==> config.mk <==
export PLATFORM = asap7
export DESIGN_NAME = sobel_scan_sequencer
export DESIGN_NICKNAME = d
export VERILOG_FILES = /design/src/rtl/sobel_seq_pkg.sv /design/src/rtl/raster_counter.sv /design/src/rtl/sobel_scan_sequencer.sv
export SDC_FILE = /design/constraint.sdc
export NUM_CORES = 1
export LEC_CHECK = 0
export ABC_AREA = 0
export BUFFER_PORTS_ARGS = -buffer_cell BUFx2_ASAP7_75t_R
export CAP_MARGIN = 5
export CORE_MARGIN = 1
export CORE_UTILIZATION = 55
export CORNER = TC
export DETAILED_ROUTE_END_ITERATION = 6
export MAX_ROUTING_LAYER = M5
export PLACE_DENSITY = 0.75
export SETUP_SLACK_MARGIN = 2.0
export SYNTH_ARGS = -nofsm -noshare
export SYNTH_HDL_FRONTEND = slang
export SYNTH_SLANG_ARGS = --single-unit
==> constraint.sdc <==
# times in ps, capacitances in fF
create_clock -name clock -period 437 [get_ports clock]
set_input_delay 65.55 -clock clock [delete_from_list [all_inputs] [get_ports clock]]
set_output_delay 65.55 -clock clock [all_outputs]
set_load 2 [all_outputs]
==> src/rtl/sobel_seq_pkg.sv <==
// sobel_seq_pkg: shared types and constants for the Sobel raster-scan sequencer.
//   seq_state_t      - sequencer FSM states
//   MIN_DIM          - smallest legal frame width/height
//   DEFAULT_PIPE_LAT - default core latency from win_shift beat to pixel_out
package sobel_seq_pkg;

  typedef enum logic [2:0] {
    IDLE,
    FILL,
    RUN,
    DRAIN,
    FLUSH
  } seq_state_t;

  localparam int unsigned MIN_DIM          = 3;
  localparam int unsigned DEFAULT_PIPE_LAT = 2;

endpackage

==> src/rtl/raster_counter.sv <==
// raster_counter: column/row position counter with raster wrap.
//   clock, reset       - rising-edge clock, asynchronous active-high reset
//   clear              - synchronous return to (0,0); wins over en
//   en                 - advance one position
//   last_col_idx       - W-1; col wraps to 0 here and row advances
//   last_row_idx       - H-1; row wraps to 0 when the last column wraps here
//   col, row           - current position
//   last_col, last_row - position sits on the last column / last row
module raster_counter #(
  parameter int unsigned COL_BITS = 11,
  parameter int unsigned ROW_BITS = 11
) (
  input  logic                clock,
  input  logic                reset,
  input  logic                clear,
  input  logic                en,
  input  logic [COL_BITS-1:0] last_col_idx,
  input  logic [ROW_BITS-1:0] last_row_idx,
  output logic [COL_BITS-1:0] col,
  output logic [ROW_BITS-1:0] row,
  output logic                last_col,
  output logic                last_row
);

  logic [COL_BITS-1:0] col_q, col_d;
  logic [ROW_BITS-1:0] row_q, row_d;

  assign col      = col_q;
  assign row      = row_q;
  assign last_col = (col_q == last_col_idx);
  assign last_row = (row_q == last_row_idx);

  always_comb begin
    col_d = col_q;
    row_d = row_q;
    if (clear) begin
      col_d = '0;
      row_d = '0;
    end else if (en) begin
      if (last_col) begin
        col_d = '0;
        row_d = last_row ? '0 : row_q + ROW_BITS'(1);
      end else begin
        col_d = col_q + COL_BITS'(1);
      end
    end
  end

  always_ff @(posedge clock or posedge reset) begin
    if (reset) begin
      col_q <= '0;
      row_q <= '0;
    end else begin
      col_q <= col_d;
      row_q <= row_d;
    end
  end

endmodule

==> src/rtl/sobel_scan_sequencer.sv <==
// sobel_scan_sequencer: raster-scan controller for the Sobel gradient core.
// Accepts one frame from a valid/ready source, drives the window shift enable,
// tracks the window centre and delays valid/edge flags to match the core.
//   clock, reset          - rising-edge clock, asynchronous active-high reset
//   start                 - begin a frame (sampled in IDLE only)
//   cfg_width, cfg_height - frame size, latched on an accepted start
//   in_valid / in_ready   - upstream pixel handshake
//   win_shift             - shift window/line buffers this cycle
//   on_edge               - current output centre lies on the frame border
//   out_valid             - core pixel_out valid this cycle
//   busy                  - frame in progress
//   done                  - one-cycle pulse at frame end
//   cfg_err               - one-cycle pulse on a rejected start
//   frame_count           - completed-frame counter (SOBEL_SEQ_FRAME_COUNT_EN only)
module sobel_scan_sequencer
  import sobel_seq_pkg::*;
#(
  parameter int unsigned WIDTH_BITS  = 11,
  parameter int unsigned HEIGHT_BITS = 11,
  parameter int unsigned PIPE_LAT    = DEFAULT_PIPE_LAT
) (
  input  logic                   clock,
  input  logic                   reset,
  input  logic                   start,
  input  logic [WIDTH_BITS-1:0]  cfg_width,
  input  logic [HEIGHT_BITS-1:0] cfg_height,
  input  logic                   in_valid,
  output logic                   in_ready,
  output logic                   win_shift,
  output logic                   on_edge,
  output logic                   out_valid,
  output logic                   busy,
  output logic                   done,
  output logic                   cfg_err
`ifdef SOBEL_SEQ_FRAME_COUNT_EN
  ,
  output logic [15:0]            frame_count
`endif
);

  localparam int unsigned FLUSH_BITS = $clog2(PIPE_LAT + 1);

  seq_state_t             state_q, state_d;
  logic [WIDTH_BITS-1:0]  width_q, width_d;
  logic [HEIGHT_BITS-1:0] height_q, height_d;
  logic [WIDTH_BITS-1:0]  drain_q, drain_d;
  logic [FLUSH_BITS-1:0]  flush_q, flush_d;
  logic [PIPE_LAT-1:0]    vld_pipe_q, vld_pipe_d;
  logic [PIPE_LAT-1:0]    edge_pipe_q, edge_pipe_d;

  logic                   accept;
  logic                   issue;
  logic                   cnt_clear;
  logic                   cfg_ok;
  logic                   centre_edge;
  logic [WIDTH_BITS-1:0]  last_col_idx;
  logic [HEIGHT_BITS-1:0] last_row_idx;
  logic [WIDTH_BITS-1:0]  in_col, c_col;
  logic [HEIGHT_BITS-1:0] in_row, c_row;
  logic                   in_last_col, in_last_row;
  logic                   c_last_col, c_last_row;

  assign last_col_idx = width_q - WIDTH_BITS'(1);
  assign last_row_idx = height_q - HEIGHT_BITS'(1);
  assign cfg_ok       = (cfg_width >= WIDTH_BITS'(MIN_DIM)) &&
                        (cfg_height >= HEIGHT_BITS'(MIN_DIM));

  raster_counter #(
    .COL_BITS (WIDTH_BITS),
    .ROW_BITS (HEIGHT_BITS)
  ) u_in_cnt (
    .clock        (clock),
    .reset        (reset),
    .clear        (cnt_clear),
    .en           (accept),
    .last_col_idx (last_col_idx),
    .last_row_idx (last_row_idx),
    .col          (in_col),
    .row          (in_row),
    .last_col     (in_last_col),
    .last_row     (in_last_row)
  );

  raster_counter #(
    .COL_BITS (WIDTH_BITS),
    .ROW_BITS (HEIGHT_BITS)
  ) u_centre_cnt (
    .clock        (clock),
    .reset        (reset),
    .clear        (cnt_clear),
    .en           (issue),
    .last_col_idx (last_col_idx),
    .last_row_idx (last_row_idx),
    .col          (c_col),
    .row          (c_row),
    .last_col     (c_last_col),
    .last_row     (c_last_row)
  );

  assign centre_edge = (c_row == '0) || c_last_row || (c_col == '0) || c_last_col;

  always_comb begin
    state_d   = state_q;
    width_d   = width_q;
    height_d  = height_q;
    drain_d   = drain_q;
    flush_d   = flush_q;
    in_ready  = 1'b0;
    accept    = 1'b0;
    issue     = 1'b0;
    win_shift = 1'b0;
    done      = 1'b0;
    cfg_err   = 1'b0;
    cnt_clear = 1'b0;
    busy      = (state_q != IDLE);

    case (state_q)
      IDLE: begin
        if (start) begin
          if (cfg_ok) begin
            width_d   = cfg_width;
            height_d  = cfg_height;
            cnt_clear = 1'b1;
            state_d   = FILL;
          end else begin
            cfg_err = 1'b1;
          end
        end
      end

      FILL: begin
        in_ready  = 1'b1;
        accept    = in_valid;
        win_shift = accept;
        // The input counter doubles as the fill counter: accept index W
        // (the W+1th) is the one taken at position (row 1, col 0).
        if (accept && (in_row == HEIGHT_BITS'(1)) && (in_col == '0)) begin
          state_d = RUN;
        end
      end

      RUN: begin
        in_ready  = 1'b1;
        accept    = in_valid;
        win_shift = accept;
        issue     = accept;
        if (accept && in_last_col && in_last_row) begin
          drain_d = '0;
          state_d = DRAIN;
        end
      end

      DRAIN: begin
        win_shift = 1'b1;
        issue     = 1'b1;
        if (drain_q == width_q) begin
          flush_d = '0;
          state_d = FLUSH;
        end else begin
          drain_d = drain_q + WIDTH_BITS'(1);
        end
      end

      FLUSH: begin
        if (flush_q == FLUSH_BITS'(PIPE_LAT)) begin
          done    = 1'b1;
          busy    = 1'b0;
          state_d = IDLE;
        end else begin
          flush_d = flush_q + FLUSH_BITS'(1);
        end
      end

      default: state_d = IDLE;
    endcase
  end

  always_comb begin
    vld_pipe_d     = vld_pipe_q;
    edge_pipe_d    = edge_pipe_q;
    vld_pipe_d[0]  = issue;
    edge_pipe_d[0] = issue && centre_edge;
    for (int unsigned i = 1; i < PIPE_LAT; i++) begin
      vld_pipe_d[i]  = vld_pipe_q[i-1];
      edge_pipe_d[i] = edge_pipe_q[i-1];
    end
  end

  assign out_valid = vld_pipe_q[PIPE_LAT-1];
  assign on_edge   = edge_pipe_q[PIPE_LAT-1];

  always_ff @(posedge clock or posedge reset) begin
    if (reset) begin
      state_q     <= IDLE;
      width_q     <= '0;
      height_q    <= '0;
      drain_q     <= '0;
      flush_q     <= '0;
      vld_pipe_q  <= '0;
      edge_pipe_q <= '0;
    end else begin
      state_q     <= state_d;
      width_q     <= width_d;
      height_q    <= height_d;
      drain_q     <= drain_d;
      flush_q     <= flush_d;
      vld_pipe_q  <= vld_pipe_d;
      edge_pipe_q <= edge_pipe_d;
    end
  end

`ifdef SOBEL_SEQ_FRAME_COUNT_EN
  logic [15:0] frame_count_q, frame_count_d;

  always_comb begin
    frame_count_d = frame_count_q;
    if (done) begin
      frame_count_d = frame_count_q + 16'd1;
    end
  end

  always_ff @(posedge clock or posedge reset) begin
    if (reset) begin
      frame_count_q <= '0;
    end else begin
      frame_count_q <= frame_count_d;
    end
  end

  assign frame_count = frame_count_q;
`endif

endmodule

Yosys cells after proc, flatten, opt, wreduce, memory -nomap -nowiden
Index checks and enable logic that the tools add are counted.

storage, ports and cells
  flip-flop bits (word level) = 86
  logic and storage cells = 108
  output and inout bits = 7

operators by class
  equality and inequality tests = 19
  multiplexer cells = 41
  $add $sub $neg = 8
  magnitude comparators = 2
  reductions and logical operators = 27

operator list
  operator                                                                              number
  11-bit 2-to-1 mux                                                                     16
  11-bit by 1-bit adder with 11-bit output, second input constant                       5
  11-bit equality test                                                                  5
  11-bit logical NOT                                                                    3
  11-bit by 2-bit greater-or-equal comparator with 1-bit output, second input constant  2
  11-bit one-hot mux with 2 select lines                                                1
  11-bit by 1-bit subtractor with 11-bit output, second input constant                  2
  3-bit 2-to-1 mux                                                                      6
  2-bit != test, second input constant                                                  8
  3-bit one-hot mux with 5 select lines                                                 1
  1-bit 2-to-1 mux                                                                      12
  2-bit nonzero test                                                                    6
  11-bit by 1-bit equality test with 1-bit output, second input constant                1
  3-bit AND reduction                                                                   3
  3-bit by 2-bit equality test with 1-bit output, second input constant                 2
  1-bit logical AND                                                                     6
  6-bit AND reduction                                                                   1
  2-bit 2-to-1 mux                                                                      2
  1-bit one-hot mux with 2 select lines                                                 2
  2-bit one-hot mux with 2 select lines                                                 1
  2-bit AND reduction                                                                   2
  3-bit by 1-bit equality test with 1-bit output, second input constant                 1
  3-bit equality test, second input constant                                            1
  3-bit logical NOT                                                                     1
  5 further kinds                                                                       7

Depth between registers and ports, before layout
Gate-level depths: netlist of the first run.

  depth after elaboration = 7
  mapped depth = 12
  mapped depth without buffers = 8

Hierarchy
From an unflattened synthesis of the first run, not the netlist that was laid out.

second synthesis, totals
  cell total of the unflattened synthesis = 659
  area, all modules = 93.968 um^2

by module, submodules not included
  module                cells each  instances  area an instance (um^2)  sequential area each (um^2)
  raster_counter        189         2          26.361                   8.340
  sobel_scan_sequencer  281         1          41.247                   15.921

Least setup slack after synthesis of the first run
No wires, ideal clock.

  kind = reg-to-reg
  from = register height_q[2]
  to = register u_centre_cnt.row_q[10] (netlist: u_centre_cnt.row[10])
  library setup time = 8.8 ps
  cell stages (with the launch flop) = 12
  path buffers = 3
  data arrival time = 400.2 ps
  slack = 28.0 ps
  path through = DFFASRHQNx1 -> AND4x1 -> BUFx3 -> BUFx4f -> AND3x1 -> XNOR2x2 -> OR5x1 -> OR5x1 -> NAND2x1 -> BUFx6f -> OAI21x1 -> AO22x1

on the way
  word-level cells in the longest chain between the ends = 6

ends and longest elaborated chain
  element                                        line                         text
  start: declaration                             sobel_scan_sequencer.sv:45   logic [HEIGHT_BITS-1:0] height_q, height_d;
  start signal: assignment                       sobel_scan_sequencer.sv:204  height_q <= height_d;
  11-bit by 1-bit subtractor with 11-bit output  sobel_scan_sequencer.sv:64   assign last_row_idx = height_q - HEIGHT_BITS'(1);
  11-bit equality test                           raster_counter.sv:31         assign last_row = (row_q == last_row_idx);
  11-bit 2-to-1 mux                              raster_counter.sv:42         row_d = last_row ? '0 : row_q + ROW_BITS'(1);
  11-bit 2-to-1 mux                              raster_counter.sv:40         if (last_col) begin
  11-bit 2-to-1 mux                              raster_counter.sv:39         end else if (en) begin
  11-bit 2-to-1 mux                              raster_counter.sv:36         if (clear) begin
  end signal: assignment                         raster_counter.sv:55         row_q <= row_d;
  end: declaration                               raster_counter.sv:26         logic [ROW_BITS-1:0] row_q, row_d;

Every way passes these cells. The select of a mux whose other input is x is not followed.
A chain may end at the register's enable or synchronous reset.

Worst setup path after layout of the first run
  from = register width_q[2]
  to = register u_in_cnt.row_q[4] (netlist: u_in_cnt.row[4])

on the way
  word-level cells in the longest chain between the ends = 4

ends and longest elaborated chain
  element                                        line                         text
  start: declaration                             sobel_scan_sequencer.sv:44   logic [WIDTH_BITS-1:0] width_q, width_d;
  start signal: assignment                       sobel_scan_sequencer.sv:203  width_q <= width_d;
  11-bit by 1-bit subtractor with 11-bit output  sobel_scan_sequencer.sv:63   assign last_col_idx = width_q - WIDTH_BITS'(1);
  11-bit equality test                           raster_counter.sv:30         assign last_col = (col_q == last_col_idx);
  2-bit nonzero test (no source line)            n/a
  2-bit AND reduction (no source line)           n/a
  end signal: assignment                         raster_counter.sv:55
  end: declaration                               raster_counter.sv:26

Every way passes these cells.

==> results of run 1 <==
==> worst max-delay path: cells and delay by family, from the launching register on <==
kind | cells | cell delay (ps)
simple gates | 4 | 160
buf+inv | 1 | 34
flops | 1 | 81
compound gates | 4 | 142
==> cells by family (layout without fill, tap and decap cells) <==
kind of cell    Yosys count  count (layout)  synth area share [%]
flops                    86              86                  33.2
other cells               1              86                0.0445
compound gates          173             173                  20.0
xor+xnor                 66              66                  10.8
simple gates            296             296                  28.9
buf+inv                 114             151                  7.18
==> where the power goes <==
group / internal, W / switching, W
combinational: 0.000405 / 0.000390
sequential: 0.000273 / 0.0000855
clock: 0.0000537 / 0.0000881
==> per-layer routing <==
| metal | vias to the layer above | track usage, % |
|---|---|---|
| M1 | 2731 | - |
| M2 | 4066 | 26.6 |
| M3 | 490 | 22.5 |
| M4 | 21 | 1.74 |
| M5 | 0 | 2.16 |
| M6 | 0 | - |
| M7 | - | - |
==> layout by cell type (no fill, tap or decap), types with 5 or more instances in the layout <==
cell type,synthesis,routed
AO22x1,7,7
XNOR2x2,50,50
INVx1,67,66
BUFx2,31,32
BUFx4,0,9
NAND2x1,54,54
AO21x1,50,50
NOR3x1,8,8
AND5x1,11,11
AND2x2,33,33
DFFASRHQNx1,86,86
OAI21x1,28,28
OR5x1,9,9
BUFx3,7,34
AO211x2,5,5
NOR2x1,26,26
OA211x2,5,5
TIEHIx1,1,86
OA21x2,43,43
OR2x2,14,14
OR4x1,19,19
AO32x1,10,10
AND3x1,44,44
OR3x1,40,40
AOI21x1,10,10
XOR2x2,16,16
AND4x1,31,30
==> area by class of cell <==
cell class                      instances  area [um2]
Fill cell                             950        68.4
Multi-Input combinational cell        535        58.6
Sequential cell                        86        32.6
Timing Repair Buffer                   68        5.66
Tie cell                               86        3.76
Inverter                               67        2.95
Tap cell                               98        2.86
Clock buffer                           10        1.12
Clock inverter                          6       0.539
==> metrics by stage <==
| stage | instances | worst slack (ps) |
|---|---|---|
| after CTS | 954 | 11.3 |
| after global routing | 956 | 2.21 |
| after detailed placement | 938 | 16.0 |
| after floorplan | 821 | 28.0 |
| final | 956 | 10.1 |
| after global placement | 938 | 21.5 |
==> worst paths after layout <==
path	startpoint	endpoint	slack (ps)	depth (start not counted)
min reg2reg	vld_pipe_q[0]$_DFF_PP0_	vld_pipe_q[1]$_DFF_PP0_	43	1
max in group asynchronous	reset	height_q[0]$_DFFE_PP0P_	302	3
min in group asynchronous	reset	drain_q[9]$_DFFE_PP0P_	27	2
max	width_q[2]$_DFFE_PP0P_	u_in_cnt.row[4]$_DFFE_PP0P_	10	9
min	cfg_height[4]	height_q[4]$_DFFE_PP0P_	19	2
max reg2reg	width_q[2]$_DFFE_PP0P_	u_in_cnt.row[4]$_DFFE_PP0P_	10	9
==> what timing repair did <==
item / CTS / global route
gates resized for setup: 0 / 1
setup buffers: 0 / 2
endpoints found under the setup margin: 0 / 4
hold endpoints to repair: 0 / 0
==> registers in the layout, indices dropped and copies added (netlist names) <==
name and count:
vld_pipe_q 2, height_q 11, width_q 11, flush_q 2, drain_q 11, state_q 3, edge_pipe_q 2, u_centre_cnt.row 11
u_centre_cnt.col 11, u_in_cnt.col 11, u_in_cnt.row 11
==> key figures, run 1 <==
Outcome
  – Status: complete, no violations

Detailed routing
  – DRC: 0
  – Wire length on M3: 1.06 mm
  – Vias: 7,308
  – Final WL: 2.06 mm
  – DRT Pass-1 Iters: 4
  – Routed vias/inst: 7.64
  – Drt wl/cell: 2.15 um
  – M4 routed WL: 183 um
  – Starting DRT DRC Count: 196
  – M2 wire length: 779 um
  – Top Metal Used: M5
  – Antenna Nets Post-Route: 0

Synth
  – Synth top cells by count: DFFASRHQNx1, INVx1, NAND2x1
  – Yosys Warn Count: 1
  – Yosys reg bits: 86
  – Distinct cell type count after synthesis: 39
  – Main synth FF type: DFFASRHQNx1
  – Register area share after synthesis: 33.2%
  – Top cell type's share of synthesized area: 33.2%
  – Ranking of synthesized cells by area: DFFASRHQNx1, XNOR2x2, NAND2x1
  – Post-synthesis cell area: 98.3 um2
  – Syn avg cell area: 0.134 um2
  – Cell taking the most area after synthesis: DFFASRHQNx1
  – Fraction of registers with async set or reset after synthesis: 100%
  – Syn Inst Count: 736
  – Count leader, synth: DFFASRHQNx1

Setup path
  – Worst Path Required: 497 ps
  – Delay of the slowest cell on the worst path: 81 ps
  – Worst Path Max Fanout: 20
  – Crit Path Category: flop to flop
  – Slowest CP cell: DFFASRHQNx1
  – Crit. End Element: flop
  – Arrival @ worst endpoint: 487 ps
  – Worst path cell trace: AND4x2 > BUFx3 > NOR2x1 > OA21x2 > OR4x1 > OR5x1 > OA21x2 > AO21x1 > AO32x1
  – Crit path top cell by count: OA21x2
  – Crit start category: flop

Worst hold path
  – Hold Crit Class: input pin to flop

Clock network
  – Root Driver: BUFx4
  – Worst skew pair latency: 67 ps
  – CTS tree: done
  – CTS H-tree depth: 3
  – Hold-fix buffers at CTS: 0
  – Clk slew on worst S/H paths: 28 ps
  – Num CTS Buffers: 9
  – Sink Count: 86
  – Clock Path Buffers: 2

Layout
  – Finished Cell Area: 108 um2
  – Final net count: 879
  – Core Util, Final: 61.3%
  – N_diodes: 0
  – Layout cell share with drive strength beyond 1: 30.4%
  – Layout area overhead: 9.97%

STA
  – Max Slew Vio Count: 0
  – Final hold viol count: 0
  – Setup TNS after final layout: 0 ps
  – Worst slew margin: 50.1%
  – Actual slew at the worst max-slew pin: 160 ps
  – Final Critical Period: 427 ps
  – FMAX: 2.34 GHz
  – Final setup viols: 0
  – Hold slack: 18.5 ps
  – Unrepaired setup endpoints after global routing: false
  – Final period util: 97.7%
  – Clock skew: 4.89 ps

Placement
  – Dpl cell area: 106 um2
  – RePlAce Congestion: 0.663
  – Hpwl dp: 1.60 mm
  – Port bufs: 32

Power
  – Pwr dens: 12,000 nW/um2
  – Tot Pwr: 0.00130 W
  – Maximum vdd drop: 3110 uV
  – Leak Pwr: 78.2 nW

Die
  – Die width: 15.4 um
  – Core Box Area: 176 um2
  – Chip Height: 15.4 um
  – Die area: 236 um2
  – Initial Util: 55.7%
  – Io pins: 33
  – Cell Rows: 49

Job
  – Max-cap violations: 0

GRT
  – GRT overflow: 0
  – Vias in the first global route: 6,652
  – Largest net degree at the start of global routing: 54
  – Global-route wire length before repair: 3.28 mm
  – GRT Total Usage: 14.2%
Note: power is estimated with default switching activity, not from simulation.
==> run 2, diff against run 1 <==
==> constraint.sdc (replaced) <==
# times in ps, capacitances in fF
create_clock -name clock -period 437 [get_ports clock]
set_input_delay 0 -clock clock [delete_from_list [all_inputs] [get_ports clock]]
set_output_delay 0 -clock clock [all_outputs]
set_load 2 [all_outputs]
==> run 2 against run 1 <==
  * The run now ends with hold timing unresolved
  * Final area grew 4.5%
  * Clock power shrank 8%
  * Worst setup slack gained 4.5 ps
  * Final cell count grew 7.1%
  * Global-route usage grew 0.46 points
  * Largest power group unchanged
==> key figures, run 2 (synthesis gave the netlist of run 1 again) <==
Clock network
  – Post-cts resize count: 0 (unchanged)
  – Clock Path Buffers: 2 (unchanged)
  – CTS tree: done
  – Worst skew pair latency: 65 ps (about the same)
  – Clk slew on worst S/H paths: 25 ps (-3 ps)
  – CTS H-tree depth: 3 (unchanged)
  – Sink Count: 86 (unchanged)
  – Root Driver: BUFx4
  – Num CTS Buffers: 9 (unchanged)

Outcome
  – Violated checks: hold timing
  – Status: finished, violations left

GRT
  – Largest net degree at the start of global routing: 87 (+61%)
  – GRT overflow: 0 (unchanged)
  – GRT Total Usage: 14.7% (+0.46 points)
  – Global-route wire length before repair: 3.39 mm (+3.3%)
  – Vias in the first global route: 6,903 (+3.8%)

Layout
  – Final net count: 949 (+8.0%)
  – Layout area overhead: 15.0%
  – N_diodes: 0 (unchanged)
  – Post-Layout Cell Count: 1,024 (+7.1%)
  – Most frequent cells in the layout: BUFx2, DFFASRHQNx1, TIEHIx1, INVx1, NAND2x1
  – Commonest non-fill, non-tap cell in the layout: BUFx2
  – Layout cell share with drive strength beyond 1: 35.4% (+5.0 points)

STA
  – Actual slew at the worst max-slew pin: 180 ps (+20.2 ps)
  – Final period util: 96.6% (-1.0 points)
  – Unrepaired setup endpoints after global routing: false
  – Max Slew Vio Count: 0 (unchanged)
  – Setup TNS after final layout: 0 ps (unchanged)
  – Final hold viol count: 2 (+2)
  – FMAX: 2.37 GHz (+1.1%)
  – Worst slew margin: 43.8% (-6.3 points)
  – Final setup viols: 0 (unchanged)
  – Clock skew: 4.65 ps (-0.233 ps)
  – Final Critical Period: 422 ps (-4.53 ps)
  – Hold slack: -0.768 ps (-19.3 ps)

Detailed routing
  – Final WL: 2.13 mm (+3.6%)
  – Starting DRT DRC Count: 213 (+8.7%)
  – Drt wl/cell: 2.08 um (-3.3%)
  – M4 routed WL: 213 um (+16%)
  – DRC: 0 (unchanged)
  – M2 wire length: 783 um (+0.51%)
  – Top Metal Used: M5
  – Vias: 7,662 (+4.8%)
  – DRT Pass-1 Iters: 4 (unchanged)
  – Wire length on M3: 1.08 mm (+2.1%)
  – Routed vias/inst: 7.48 (-2.1%)
  – Antenna Nets Post-Route: 0 (unchanged)

Setup path
  – Worst r2r src: width_q[2]$_DFFE_PP0P_
  – Crit. End Element: flop
  – Arrival @ worst endpoint: 481 ps (-7 ps)
  – Crit Path Category: flop to flop
  – Worst Path Required: 495 ps (-2 ps)
  – Worst Path Max Fanout: 20 (unchanged)
  – Crit start category: flop
  – Critical Path Start: width_q[2]$_DFFE_PP0P_

Placement
  – Hpwl dp: 1.57 mm (-1.7%)
  – Cells after DPL: 939 (+0.11%)
  – Port bufs: 32 (unchanged)
  – RePlAce Congestion: 0.671 (+1.3%)

Die
  – Chip Height: 15.4 um (unchanged)
  – Core Box Area: 176 um2 (unchanged)
  – Cell Rows: 49 (unchanged)
  – Die width: 15.4 um (unchanged)
  – Initial Util: 55.7% (unchanged)
  – Io pins: 33 (unchanged)
  – Die area: 236 um2 (unchanged)

Power
  – Int Pwr: 0.000769 W (+5.0%)
  – Gate power share: 63.7% (+2.3 points)
  – Net Sw Frac: 42.3% (-1.2 points)
  – Sw Pwr: 0.000563 W (about the same)
  – Seq pwr share: 26.5% (-1.2 points)
  – Pwr dens: 11,800 nW/um2 (-1.6%)
  – Maximum vdd drop: 3100 uV (-0.13%)
  – Leak Pwr: 82.9 nW (+6.0%)
  – Clock power frac: 9.8% (-1.2 points)

Worst hold path
  – Hold Crit Class: input pin to asynchronous set/reset pin

Job
  – Max-cap violations: 0 (unchanged)
## run 2: changes by cell type in the layout (fill, tap and decap cells not counted)
cell	delta
BUFx6f	+1
AND4x1	+1
INVx4	-4
BUFx3	-1
AND4x2	-1
BUFx2	+73
INVx6	-1
## run 2: layer usage
layer	GRT usage, %	vias to the layer above
M6	-	0
M1	-	2869
M3	23.2	509
M2	27.3	4239
M5	2.43	0
M7	-	-
M4	1.77	45
## run 2: critical path, cell delays in order (launching register included)
cell and delay [ps]:
DFFASRHQNx1 77, AND4x2 45, BUFx3 34, NOR2x1 21
OA21x2 27, OR4x1 35, OR5x1 55, OA21x2 55
AO21x1 31, AO32x1 29
## run 2: through the flow
stage                     utilization (%)  power, W  area, um2  setup slack, ps
after floorplan                         -   0.00106        102             28.0
after detailed placement             60.3   0.00115        106             22.1
after CTS                            64.0   0.00132        113             15.9
after global placement               60.3   0.00114        106             26.3
after global routing                 64.0   0.00138        113             4.97
final                                64.0   0.00133        113             14.7
## run 2: worst paths after layout
path                                                   end  slack (ps)  cells past startpoint
setup / recovery               u_in_cnt.row[4]$_DFFE_PP0P_          15                      9
hold / removal                      drain_q[6]$_DFFE_PP0P_        -0.8                      5
setup reg to reg               u_in_cnt.row[4]$_DFFE_PP0P_          15                      9
hold reg to reg                    vld_pipe_q[1]$_DFF_PP0_          48                      1
max in group asynchronous  u_centre_cnt.row[4]$_DFFE_PP0P_         376                      5
min in group clock                  width_q[8]$_DFFE_PP0P_           6                      5
## run 2: what timing repair did
action / in CTS / in global routing
setup buffers: 0 / 1
hold endpoints to repair: 110 / 0
hold buffers: 70 / 0
endpoints found under the setup margin: 0 / 1
## run 2: final cells by class
class / count / area, um2
fill: 884 / 63.5
multi-input combinational: 535 / 58.6
sequential: 86 / 32.6
timing repair buffer: 138 / 10.8
tie: 86 / 3.76
inverter: 67 / 2.95
tap: 98 / 2.86
clock buffer: 13 / 1.34
clock inverter: 1 / 0.0729
## run 2: power groups by stage
| stage | logic (W) | registers, W | clock network, W |
|---|---|---|---|
| 3_3_place_gp | 0.000782 | 0.000357 | 0 |
| 2_1_floorplan | 0.000737 | 0.000325 | 0 |
| 4_1_cts | 0.000839 | 0.000353 | 0.000130 |
| 6_report | 0.000848 | 0.000353 | 0.000130 |
| 3_5_place_dp | 0.000792 | 0.000359 | 0 |
| 5_1_grt | 0.000882 | 0.000358 | 0.000137 |
==> run 3, diff against run 2 <==
--- a/config.mk
+++ b/config.mk
@@ -13,7 +13,7 @@
 export CORNER = TC
 export DETAILED_ROUTE_END_ITERATION = 6
 export MAX_ROUTING_LAYER = M5
-export PLACE_DENSITY = 0.75
+export PLACE_DENSITY = 0.74
 export SETUP_SLACK_MARGIN = 2.0
 export SYNTH_ARGS = -nofsm -noshare
 export SYNTH_HDL_FRONTEND = slang
==> run 3 against run 2 <==
  * Final cell count grew 0.29%
  * Fmax fell by 1.7%
  * Clock power increased by 18%
  * Clock skew rose by 0.66 ps
  * The flow now finishes without violations
  * Via count grew 0.76%
  * First-iteration DRC count fell by 19%
  * Critical path depth unchanged
==> key figures, run 3 (synthesis gave the netlist of run 1 again) <==
Layout
  – Most frequent cells in the layout: BUFx2, DFFASRHQNx1, TIEHIx1, INVx1, NAND2x1
  – N_diodes: 0 (unchanged)
  – Post-Layout Cell Count: 1,027 (+0.29%)
  – Reg area: 32.6 um2 (unchanged)
  – Layout area overhead: 15.3%
  – Final net count: 950 (+0.11%)
  – Fillers: 872 (-1.4%)
  – Layout cell share with drive strength beyond 1: 35.7% (+0.32 points)
  – Multi-input gate area: 58.6 um2 (about the same)
  – Commonest non-fill, non-tap cell in the layout: BUFx2

Detailed routing
  – Final WL: 2.18 mm (+2.4%)
  – DRT Pass-1 Iters: 4 (unchanged)
  – Antenna Nets Post-Route: 0 (unchanged)
  – Drt wl/cell: 2.12 um (+2.1%)
  – Starting DRT DRC Count: 173 (-19%)
  – DRC: 0 (unchanged)
  – Vias: 7,720 (+0.76%)
  – Routed vias/inst: 7.52 (+0.46%)

Setup path
  – Worst Path Max Fanout: 20 (unchanged)
  – Crit start category: flop
  – Worst path cell trace: AND4x2 > BUFx3 > AND2x2 > AO32x1 > AO211x2 > OR5x1 > OA21x2 > AO21x1 > AO32x1
  – Arrival @ worst endpoint: 491 ps (+11 ps)
  – Delay of the slowest cell on the worst path: 84 ps (+7 ps)
  – Worst Path Required: 499 ps (+3 ps)
  – Crit path top cell by count: AO32x1
  – Slowest CP cell: DFFASRHQNx1
  – Crit. End Element: flop
  – Crit Path Category: flop to flop
  – Crit path buffers/inverters: 1 (unchanged)
  – Crit-path leading delay family: compound AO/OA/AOI/OAI gates

STA
  – Final hold viol count: 0 (-2)
  – FMAX: 2.33 GHz (-1.7%)
  – Max Slew Vio Count: 0 (unchanged)
  – Final period util: 98.3% (+1.7 points)
  – Actual slew at the worst max-slew pin: 210 ps (+30.5 ps)
  – Clock skew: 5.32 ps (+0.665 ps)
  – Worst slew margin: 34.3% (-9.5 points)
  – Final Critical Period: 430 ps (+7.28 ps)
  – Final setup viols: 0 (unchanged)
  – Setup TNS after final layout: 0 ps (unchanged)
  – Unrepaired setup endpoints after global routing: false

GRT
  – Largest net degree at the start of global routing: 54 (-38%)
  – GRT Total Usage: 15.0% (+0.35 points)
  – Vias in the first global route: 7,070 (+2.4%)
  – Global-route wire length before repair: 3.47 mm (+2.5%)
  – GRT overflow: 0 (unchanged)

Placement
  – Hpwl dp: 1.64 mm (+3.9%)
  – Port bufs: 32 (unchanged)
  – RePlAce Congestion: 0.717 (+6.8%)
  – Cells after DPL: 940 (+0.11%)

Clock network
  – CTS tree: done
  – Clk slew on worst S/H paths: 29 ps (+4 ps)
  – Setup Buffers After CTS: 0 (unchanged)
  – Root Driver: BUFx4
  – Num CTS Buffers: 9 (unchanged)
  – Worst skew pair latency: 68 ps (+3 ps)
  – CTS H-tree depth: 3 (unchanged)
  – Clock Path Buffers: 2 (unchanged)
  – Sink Count: 86 (unchanged)

Die
  – Die width: 15.4 um (unchanged)
  – Io pins: 33 (unchanged)
  – Core Box Area: 176 um2 (unchanged)
  – Initial Util: 55.7% (unchanged)
  – Die area: 236 um2 (unchanged)
  – Cell Rows: 49 (unchanged)
  – Chip Height: 15.4 um (unchanged)

Power
  – Maximum vdd drop: 3600 uV (+16%)
  – Leak Pwr: 83.4 nW (+0.62%)
  – Pwr dens: 11,900 nW/um2 (+1.2%)

Worst hold path
  – Hold Crit Class: input pin to flop

Outcome
  – Status: complete, no violations

Job
  – Max-cap violations: 0 (unchanged)
==> run 3: cell types whose count changed in the layout (fill, tap and decap cells not counted) <==
| cell | before | now |
|---|---|---|
| BUFx2 | 105 | 103 |
| AND4x2 | 1 | 2 |
| AND4x1 | 31 | 30 |
| INVx5 | 0 | 1 |
| BUFx3 | 33 | 35 |
| BUFx10 | 2 | 3 |
| INVx3 | 1 | 2 |
| INVx6 | 0 | 2 |
| BUFx6f | 2 | 0 |
==> run 3: layer usage <==
metal,up-vias,routed length (um),global-route usage (%)
M1,2873,-,-
M2,4314,815,27.7
M3,494,1110,23.8
M4,39,209,1.94
M5,0,41,2.62
M6,0,0,-
M7,-,0,-
==> run 3: final timing paths <==
kind                                          from                               to  slack [ps]  cells after the start
setup reg to reg            width_q[3]$_DFFE_PP0P_      u_in_cnt.row[4]$_DFFE_PP0P_           7                      9
hold / removal                        cfg_width[9]           width_q[9]$_DFFE_PP0P_           4                      5
min in group asynchronous                    reset           drain_q[7]$_DFFE_PP0P_           9                      4
hold reg to reg            vld_pipe_q[0]$_DFF_PP0_          vld_pipe_q[1]$_DFF_PP0_          48                      1
setup / recovery            width_q[3]$_DFFE_PP0P_      u_in_cnt.row[4]$_DFFE_PP0P_           7                      9
max in group asynchronous                    reset  u_centre_cnt.row[5]$_DFFE_PP0P_         301                      5
==> run 3: worst min-delay path, stage by stage <==
cell and delay (ps):
BUFx2 15, BUFx2 18, BUFx2 18, OA21x2 23, BUFx2 17
==> run 3: layout make-up <==
cell class	count	area share (%)
tie	86	3.32
multi-input combinational	535	51.7
clock inverter	5	0.424
inverter	67	2.60
sequential	86	28.8
clock buffer	11	1.17
timing repair buffer	139	9.50
tap	98	2.52
==> run 3: through the flow <==
stage	hold WS, ps	instance area, um2	worst slack, ps	total power [W]	utilization (%)
finish	4.08	113	7.38	0.00135	64.2
global route	0.271	113	2.06	0.00140	64.2
CTS	1.20	113	12.5	0.00134	64.2
detailed placement	28.7	106	18.6	0.00115	60.3
global placement	28.4	106	21.1	0.00114	60.3
floorplan	10.7	102	28.0	0.00106	-
==> run 3: what timing repair did <==
item	CTS	global route
endpoints found under the hold margin	69	1
endpoints found under the setup margin	0	1
gates resized for setup	0	1
hold buffers	70	1
==> run 3: where the power goes <==
| group | leakage, nW | switching [W] | total (W) | internal [W] |
|---|---|---|---|---|
| clock network | 2.28 | 0.0000900 | 0.000153 | 0.0000629 |
| registers | 13.8 | 0.0000847 | 0.000357 | 0.000273 |
| logic | 67.3 | 0.000403 | 0.000841 | 0.000438 |
| total | 83.4 | 0.000577 | 0.00135 | 0.000774 |
